### src/rtl/axi_cnt_master.sv
// axi_cnt_master: AXI traffic generator that writes a running counter into a
// word-indexed register slave, reads it back, compares the two values and
// keeps pass/fail statistics. One transaction in flight at a time.
module axi_cnt_master #(
    parameter int unsigned REG_COUNT = 8,
    parameter int unsigned TIMEOUT   = 64,
    parameter logic [3:0]  AXI_ID    = 4'h1
) (
    input  logic        clk,
    input  logic        areset,
    input  logic        enable_i,
    // write address channel
    output logic [3:0]  awid_o,
    output logic [31:0] awaddr_o,
    output logic        awvalid_o,
    input  logic        awready_i,
    // write data channel
    output logic [3:0]  wid_o,
    output logic [31:0] wdata_o,
    output logic [3:0]  wstrb_o,
    output logic        wlast_o,
    output logic        wvalid_o,
    input  logic        wready_i,
    // write response channel
    input  logic [3:0]  bid_i,
    input  logic [1:0]  bresp_i,
    input  logic        bvalid_i,
    output logic        bready_o,
    // read address channel
    output logic [3:0]  arid_o,
    output logic [31:0] araddr_o,
    output logic        arvalid_o,
    input  logic        arready_i,
    // read data channel
    input  logic [3:0]  rid_i,
    input  logic [31:0] rdata_i,
    input  logic        rlast_i,
    input  logic        rvalid_i,
    output logic        rready_o,
    // status
    output logic        busy_o,
    output logic [31:0] cnt_o,
    output logic [15:0] pass_cnt_o,
    output logic [15:0] err_cnt_o,
    output logic        err_o
);

    localparam int unsigned IDX_W = (REG_COUNT > 1) ? $clog2(REG_COUNT) : 1;
    localparam int unsigned WD_W  = $clog2(TIMEOUT) + 1;

    typedef enum logic [2:0] {
        S_IDLE, S_WR, S_BRESP, S_RD, S_RDATA, S_CHECK
    } state_e;

    state_e            state_q, state_d;
    logic [IDX_W-1:0]  idx_q, idx_d;
    logic [31:0]       cnt_q, cnt_d;
    logic [31:0]       rdata_q, rdata_d;
    logic [15:0]       pass_cnt_q, pass_cnt_d;
    logic [15:0]       err_cnt_q, err_cnt_d;
    logic [WD_W-1:0]   wdog_q, wdog_d;
    logic              awvalid_q, awvalid_d;
    logic              wvalid_q, wvalid_d;
    logic              aw_done_q, aw_done_d;
    logic              w_done_q, w_done_d;
    logic              bready_q, bready_d;
    logic              arvalid_q, arvalid_d;
    logic              rready_q, rready_d;
    logic              fail_q, fail_d;
    logic              err_q, err_d;

    logic aw_hs, w_hs, wdog_expired;

    assign aw_hs        = awvalid_q & awready_i;
    assign w_hs         = wvalid_q & wready_i;
    assign wdog_expired = (wdog_q == WD_W'(TIMEOUT - 1));

    // Next-state, channel handshakes, watchdog abort and check bookkeeping.
    always_comb begin
        // NOTE: every _d starts as its _q so no branch of the case can infer a latch.
        state_d    = state_q;
        idx_d      = idx_q;
        cnt_d      = cnt_q;
        rdata_d    = rdata_q;
        pass_cnt_d = pass_cnt_q;
        err_cnt_d  = err_cnt_q;
        awvalid_d  = awvalid_q;
        wvalid_d   = wvalid_q;
        aw_done_d  = aw_done_q;
        w_done_d   = w_done_q;
        bready_d   = bready_q;
        arvalid_d  = arvalid_q;
        rready_d   = rready_q;
        fail_d     = fail_q;
        err_d      = err_q;

        case (state_q)
            S_IDLE: begin
                if (enable_i) begin
                    awvalid_d = 1'b1;
                    wvalid_d  = 1'b1;
                    aw_done_d = 1'b0;
                    w_done_d  = 1'b0;
                    fail_d    = 1'b0;
                    state_d   = S_WR;
                end
            end
            S_WR: begin
                if (aw_hs) begin
                    awvalid_d = 1'b0;
                    aw_done_d = 1'b1;
                end
                if (w_hs) begin
                    wvalid_d = 1'b0;
                    w_done_d = 1'b1;
                end
                if ((aw_done_q || aw_hs) && (w_done_q || w_hs)) begin
                    bready_d = 1'b1;
                    state_d  = S_BRESP;
                end else if (wdog_expired) begin
                    awvalid_d = 1'b0;
                    wvalid_d  = 1'b0;
                    fail_d    = 1'b1;
                    state_d   = S_CHECK;
                end
            end
            S_BRESP: begin
                if (bvalid_i) begin
                    bready_d = 1'b0;
                    if (bresp_i != 2'b00) begin
                        fail_d  = 1'b1;
                        state_d = S_CHECK;
                    end else begin
                        arvalid_d = 1'b1;
                        state_d   = S_RD;
                    end
                end else if (wdog_expired) begin
                    bready_d = 1'b0;
                    fail_d   = 1'b1;
                    state_d  = S_CHECK;
                end
            end
            S_RD: begin
                if (arready_i) begin
                    arvalid_d = 1'b0;
                    rready_d  = 1'b1;
                    state_d   = S_RDATA;
                end else if (wdog_expired) begin
                    arvalid_d = 1'b0;
                    fail_d    = 1'b1;
                    state_d   = S_CHECK;
                end
            end
            S_RDATA: begin
                if (rvalid_i) begin
                    rdata_d  = rdata_i;
                    rready_d = 1'b0;
                    state_d  = S_CHECK;
                end else if (wdog_expired) begin
                    rready_d = 1'b0;
                    fail_d   = 1'b1;
                    state_d  = S_CHECK;
                end
            end
            S_CHECK: begin
                if ((rdata_q == cnt_q) && !fail_q) begin
                    if (pass_cnt_q != 16'hFFFF) pass_cnt_d = pass_cnt_q + 16'd1;
                end else begin
                    if (err_cnt_q != 16'hFFFF) err_cnt_d = err_cnt_q + 16'd1;
                    err_d = 1'b1;
                end
                cnt_d   = cnt_q + 32'd1;
                idx_d   = (idx_q == IDX_W'(REG_COUNT - 1)) ? '0 : idx_q + IDX_W'(1);
                state_d = S_IDLE;
            end
            default: state_d = S_IDLE;
        endcase

        // Watchdog restarts whenever the FSM moves; it may wrap harmlessly in IDLE.
        wdog_d = (state_d != state_q) ? '0 : wdog_q + WD_W'(1);
    end

    // State register; asynchronous active-low reset clears the whole block at once.
    // NOTE: sequential state uses non-blocking assignments so all flops update together.
    always_ff @(posedge clk or negedge areset) begin
        if (!areset) begin
            state_q    <= S_IDLE;
            idx_q      <= '0;
            cnt_q      <= '0;
            rdata_q    <= '0;
            pass_cnt_q <= '0;
            err_cnt_q  <= '0;
            wdog_q     <= '0;
            awvalid_q  <= 1'b0;
            wvalid_q   <= 1'b0;
            aw_done_q  <= 1'b0;
            w_done_q   <= 1'b0;
            bready_q   <= 1'b0;
            arvalid_q  <= 1'b0;
            rready_q   <= 1'b0;
            fail_q     <= 1'b0;
            err_q      <= 1'b0;
        end else begin
            state_q    <= state_d;
            idx_q      <= idx_d;
            cnt_q      <= cnt_d;
            rdata_q    <= rdata_d;
            pass_cnt_q <= pass_cnt_d;
            err_cnt_q  <= err_cnt_d;
            wdog_q     <= wdog_d;
            awvalid_q  <= awvalid_d;
            wvalid_q   <= wvalid_d;
            aw_done_q  <= aw_done_d;
            w_done_q   <= w_done_d;
            bready_q   <= bready_d;
            arvalid_q  <= arvalid_d;
            rready_q   <= rready_d;
            fail_q     <= fail_d;
            err_q      <= err_d;
        end
    end

    // Address and data come straight from idx/cnt, which only change in CHECK,
    // so they are stable for as long as any valid is high.
    assign awid_o     = AXI_ID;
    assign awaddr_o   = 32'(idx_q);
    assign awvalid_o  = awvalid_q;
    assign wid_o      = AXI_ID;
    assign wdata_o    = cnt_q;
    assign wstrb_o    = 4'hF;
    assign wlast_o    = 1'b1;
    assign wvalid_o   = wvalid_q;
    assign bready_o   = bready_q;
    assign arid_o     = AXI_ID;
    assign araddr_o   = 32'(idx_q);
    assign arvalid_o  = arvalid_q;
    assign rready_o   = rready_q;
    assign busy_o     = (state_q != S_IDLE);
    assign cnt_o      = cnt_q;
    assign pass_cnt_o = pass_cnt_q;
    assign err_cnt_o  = err_cnt_q;
    assign err_o      = err_q;

    // Response IDs and rlast carry no information for a single-beat, single-ID master.
    logic unused_inputs;
    assign unused_inputs = &{1'b0, bid_i, rid_i, rlast_i};

endmodule

### config.mk
export PLATFORM = ihp-sg13g2
export DESIGN_NAME = axi_cnt_master
export DESIGN_NICKNAME = d
export VERILOG_FILES = /design/src/rtl/axi_cnt_master.sv
export SDC_FILE = /design/constraint.sdc
export NUM_CORES = 1
export LEC_CHECK = 0
export ABC_AREA = 1
export BUFFER_PORTS_ARGS = -buffer_cell sg13g2_buf_2
export CAP_MARGIN = 0
export CORE_AREA = 25 25 167 170
export CTS_BUF_LIST = sg13g2_buf_4
export CTS_CLUSTER_SIZE = 7
export DETAILED_ROUTE_END_ITERATION = 8
export DIE_AREA = 0 0 192 195
export GPL_ROUTABILITY_DRIVEN = 0
export PLACE_DENSITY = 0.85
export SYNTH_ARGS = -nofsm -noshare
export SYNTH_HDL_FRONTEND = slang
export SYNTH_SLANG_ARGS = --single-unit
### constraint.sdc
create_clock -name clk -period 6 [get_ports clk]
set_clock_uncertainty 0.2 [all_clocks]
set_input_delay 0.9 -clock clk [delete_from_list [all_inputs] [get_ports clk]]
set_output_delay 0.9 -clock clk [all_outputs]
set_load 0.01 [all_outputs]
* Yosys cells after proc, flatten, opt, wreduce, memory -nomap -nowiden
Index checks and enable logic that the tools add are counted.
Word-level totals: output and inout port bits 184, bits in registers 118
Cells by class: muxes and demuxes 42, add/subtract/negate cells 5, bitwise operators 3, equality and inequality tests 25, reduce and logical (&&, ||, !) cells 24
Operators with widths (number):
- $add 16x1->16 const B | 2
- $add 32x1->32 const B | 1
- $eq 32x32->1 | 1
- $ne 16x16->1 const B | 2
- $mux 1 | 24
- $mux 3 | 8
- $ne 2x2->1 const B | 10
- $reduce_and 3->1 | 6
- $pmux 3 s5 | 1
- $pmux 1 s2 | 7
- $ne 3x3->1 const B | 4
- $reduce_bool 2->1 | 5
- $eq 3x3->1 const B | 3
- $add 7x1->7 const B | 1
- $eq 7x6->1 const B | 1
- $mux 7 | 1
- $eq 3x2->1 const B | 2
- $reduce_and 2->1 | 3
- $reduce_and 6->1 | 1
- $pmux 1 s5 | 1
- $reduce_bool 5->1 | 1
- $reduce_and 4->1 | 1
- $add 3x1->3 const B | 1
- $eq 3x1->1 const B | 1
- other kinds (8) | 11

* Logic depth before layout (Yosys ltp)
depth after elaboration 7, mapped depth 15, depth with buffers taken out 15

* Worst setup path after synthesis
OpenSTA, ideal clock, no wires.
path kind input to register, start point input bvalid_i, end point register wdog_q[1], stages 10, path buffers 0, arrival 1685 ps, setup time 134 ps, slack 3981 ps, path through inv_1 -> nor3_1 -> nor2_1 -> a21oi_1 -> nand2_1 -> o21ai_1 -> nand4_1 -> a21oi_1 -> nand2_1 -> nor3_1
Between the ends: longest elaborated chain between the ends 4
Ends and longest elaborated chain:
- start: declaration | line 27 | input logic bvalid_i,
- $mux 3 | line 128 | if (bvalid_i) begin
- $pmux 3 s5 | line 97 | case (state_q)
- named net state_d[2] | line 55 | state_e state_q, state_d;
- $ne 3x3->1 | line 180 | wdog_d = (state_d != state_q) ? '0 : wdog_q + WD_W'(1);
- $mux 7 | line 180
- named net wdog_d[1] | line 61 | logic [WD_W-1:0] wdog_q, wdog_d;
- end signal: assignment | line 210 | wdog_q <= wdog_d;
- end: declaration | line 61
The timed path passes the listed nets, and every way through them passes these cells. A chain may end at the register's enable or synchronous reset.

* Worst setup path in the final report
start point register state_q[0], end point register cnt_q[29], in the netlist cnt_o[29]
Between the ends: longest elaborated chain between the ends 1
Ends and longest elaborated chain:
- start: declaration | line 55
- start signal: assignment | line 204 | state_q <= state_d;
- $eq 3x3->1 | line 97
- end signal: assignment | line 206 | cnt_q <= cnt_d;
- end: declaration | line 57 | logic [31:0] cnt_q, cnt_d;
No other way between the ends.

==> reports/metrics.csv <==
stage,metric,value,unit
run_status,status,finished with violations,
run_status,violations,max-fanout violations,
grt,grt_max_degree,17,
power_and_ir_drop,p_per_area,180,mW/mm^2
setup_path,end_kind,register,
grt,grt_pass1_wl,36200,um
floorplan,tapCellCount,0,
place,dpl_cell_area,0.0121,mm^2
synthesis,synth_compound_area_frac,0.0578,
routing,routed_wl,24000,um
power_and_ir_drop,max-vdd-ir-drop,3620,uV
clock_network,cts_tree,built,
clock_network,clk_path_buf_depth,3,
setup_path,worstPathMaxFanout,7,
setup_path,cp_top_family,simple AND/OR/NAND/NOR gates,
worst_hold_path,hold_class,register to register,
setup_path,reg2reg_slack,3.00,ns
grt,grt_use_total,0.0855,
synthesis,synth_xor_area_frac,0.0624,
power_and_ir_drop,power_frac_comb,0.176,
grt,grt_antenna_before_repair,0,
cells_and_area,finalNetCount,931,
routing,vias_per_cell,5.21,
grt,grt.overflow.total,0,
routing,route.metal3.wl,10900,um
job,cap_violations,0,
place,io_buffer_count,150,
timing,finalSetupTns,0,ns
timing,rsz0062_at_grt,no,
setup_path,cp_cell_sequence,nand3_1 -> nor2_2 -> nand4_1 -> nor3_2 -> nand4_1 -> nor3_2 -> nand4_1 -> nor2_2 -> nand2_1 -> nand2_1 -> nand2_1,
synthesis,yosys_register_bits,118,
setup_path,critical_path_buf_inv_count,0,
grt,grt_pass1_vias,5014,
timing,tightest_slew,0.426,ns
routing,wl_metal2,12800,um
routing,dr.pass1.iters,4,
synthesis,synth_cell_types,33,
timing,drv_slew,0,
power_and_ir_drop,swShare,0.225,
routing,routedWlPerCell,27.0,um
setup_path,worst_ep_arrival_time,3.06,ns
synthesis,syn_area_per_cell,15.6,um^2
clock_network,clock_sinks,118,
clock_network,clkLatencyLatePin,0.38,ns
timing,setup_violations,0,
place,dp_hpwl,19200,um
cells_and_area,diodes,0,
synthesis,synth_comb_area_leader,simple AND/OR/NAND/NOR gates,
setup_path,required,6.05,ns
synthesis,yosysTopAreaCell,dfrbpq_1,
timing,drv_fanout,1,
floorplan,rows,37,
synthesis,yosys.area.top_type_share,0.529,
clock_network,cts_root_buf,buf_4,
power_and_ir_drop,power_frac_seq,0.599,
cells_and_area,drive_above_1_share,0.236,
routing,ant_nets,0,
cells_and_area,finish.instance_area,0.0129,mm^2
setup_path,r2r_end,cnt_o[29]$_DFFE_PN0P_,
routing,drcViolationCount,0,
setup_path,cp_slowest_cell,nand4_1,
routing,num_vias,4629,
timing,hold-worst-slack,0.0829,ns
place,dp_cells,829,
setup_path,crit_end,cnt_o[29]$_DFFE_PN0P_,
floorplan,ioPinCount,235,
power_and_ir_drop,leakage,508,nW
setup_path,crit_path_start_kind,register,
setup_path,worst-path-stages,11,
clock_network,postCtsSetupBuffers,0,
power_and_ir_drop,power.total,2.32,mW
timing,fmax,333,MHz
setup_path,crit_start,state_q[0]$_DFF_PN0_,
synthesis,yosys-top-cells-area,"dfrbpq_1 (53%), buf_1 (7.7%), xnor2_1 (5.2%), nand2_1 (4.5%), nor2_1 (4.3%)",
floorplan,die_y,195,um
floorplan,core_area,0.0197,mm^2
synthesis,synth_simple_gate_area_frac,0.188,
power_and_ir_drop,p_int,1.80,mW
floorplan,die_w,192,um
setup_path,rr_worst_depth,11,
cells_and_area,syn2layout_area_growth,17.8,%
clock_network,clk_pin_slew,0.04,ns
clock_network,cts_hold_buf,0,
synthesis,ys_seq_area_frac,0.529,
timing,hold_viol_final,0,
floorplan,start_util,0.554,
power_and_ir_drop,switching_power,521,uW
timing,post-route-period-util,0.501,
synthesis,synthMuxAreaShare,0.0365,
synthesis,synth_area,0.0109,mm^2
power_and_ir_drop,power_frac_clock,0.225,
floorplan,die-area,0.0374,mm^2
setup_path,r2r_start,state_q[0]$_DFF_PN0_,
cells_and_area,fin_cells,888,
cells_and_area,num-fill-cells,951,
setup_path,cpPeakStageDelay,0.41,ns
routing,wl_metal4,225,um
synthesis,ys.flop_type,dfrbpq_1,
clock_network,cts_resized,0,
clock_network,cts-htree-levels,5,
synthesis,yosysWarnings,1,
clock_network,cts_inserted_buffers,49,
timing,period_minus_slack,3.00,ns
timing,slew_headroom,0.830,
synthesis,postSynthCellCount,699,
setup_path,crit_type,register to register,
routing,drt-initial-drc-count,232,
==> layer usage <==
metal	share of wire	vias to the layer above	global-route usage
Metal5	0.000083	-	0
Metal2	0.53	2048	0.207
Metal1	-	2515	-
Metal3	0.46	64	0.141
Metal4	0.0094	2	0
==> worst min-delay path by stage <==
stage / cells past startpoint / end / startpoint
6_report: 1 / wdog_q[0]$_DFF_PN0_ / wdog_q[0]$_DFF_PN0_
2_1_floorplan: 1 / wdog_q[0]$_DFF_PN0_ / wdog_q[0]$_DFF_PN0_
4_1_cts: 1 / wdog_q[0]$_DFF_PN0_ / wdog_q[0]$_DFF_PN0_
5_1_grt: 1 / wdog_q[0]$_DFF_PN0_ / wdog_q[0]$_DFF_PN0_
3_5_place_dp: 1 / wdog_q[0]$_DFF_PN0_ / wdog_q[0]$_DFF_PN0_
3_3_place_gp: 1 / wdog_q[0]$_DFF_PN0_ / wdog_q[0]$_DFF_PN0_
==> sequential cells by signal, indices dropped and copies added, names as in the netlist, 3 cells and up <==
signal      count
wdog_q          7
state_q         3
cnt_o          32
err_cnt_o      16
pass_cnt_o     16
rdata_q        32
idx_q           3
==> layout make-up <==
type | instances | area, um^2 | share of cell area
Clock buffer | 49 | 711 | 0.0553
Timing Repair Buffer | 177 | 1560 | 0.121
Inverter | 84 | 459 | 0.0357
Clock inverter | 10 | 54.4 | 0.00423
Multi-Input combinational cell | 375 | 3760 | 0.292
Tie cell | 75 | 544 | 0.0423
Sequential cell | 118 | 5780 | 0.449
==> Yosys cell counts, types with 2 or more instances <==
library cell,count
nand4_1,17
buf_4,3
nand2b_1,11
xor2_1,8
nand3b_1,2
xnor2_1,39
nor3_2,2
and2_1,5
a22oi_1,7
nor2_1,64
nor2b_1,17
inv_1,83
a21oi_1,26
and3_1,3
mux2_1,22
nand3_1,18
buf_1,116
dfrbpq_1,118
a21o_1,2
a221oi_1,4
o21ai_1,26
nand2_2,4
nor4_1,5
nor3_1,19
nor2_2,3
nand2_1,68
==> layout by cell type, fill, tap and decap left out, types with 3 or more instances in the layout <==
| cell type | instances |
|---|---|
| a21oi_1 | 26 |
| xor2_1 | 8 |
| tielo | 67 |
| a221oi_1 | 4 |
| nor2_2 | 3 |
| nand2_1 | 68 |
| nand2b_1 | 11 |
| xnor2_1 | 39 |
| buf_2 | 150 |
| buf_1 | 27 |
| o21ai_1 | 26 |
| a22oi_1 | 7 |
| nor4_1 | 5 |
| buf_4 | 49 |
| and2_1 | 5 |
| nand4_1 | 17 |
| mux2_1 | 22 |
| nor2b_1 | 17 |
| nor2_1 | 64 |
| tiehi | 8 |
| nand3_1 | 18 |
| nor3_1 | 19 |
| and3_1 | 3 |
| dfrbpq_1 | 118 |
| nand2_2 | 4 |
| inv_1 | 93 |
==> power groups by stage <==
stage	Combinational (mW)	Clock (mW)	Sequential, mW
6_report	0.408	0.521	1.39
5_1_grt	0.459	0.570	1.41
4_1_cts	0.406	0.525	1.39
3_5_place_dp	0.403	0	1.40
3_3_place_gp	0.395	0	1.40
2_1_floorplan	0.282	0	1.38
==> per-stage QoR <==
step | setup WS (ns) | utilization
after floorplan | 3.98 | -
after global placement | 3.01 | 0.613
after detailed placement | 2.94 | 0.613
after CTS | 2.94 | 0.652
after global routing | 2.59 | 0.652
final | 3.00 | 0.652
==> logic make-up after synthesis <==
group,after synthesis
mux,22
compound gates,65
xor+xnor,47
other cells,2
flops,118
simple gates,241
buf+inv,204
No activity file was read; power rests on OpenSTA's default activity.
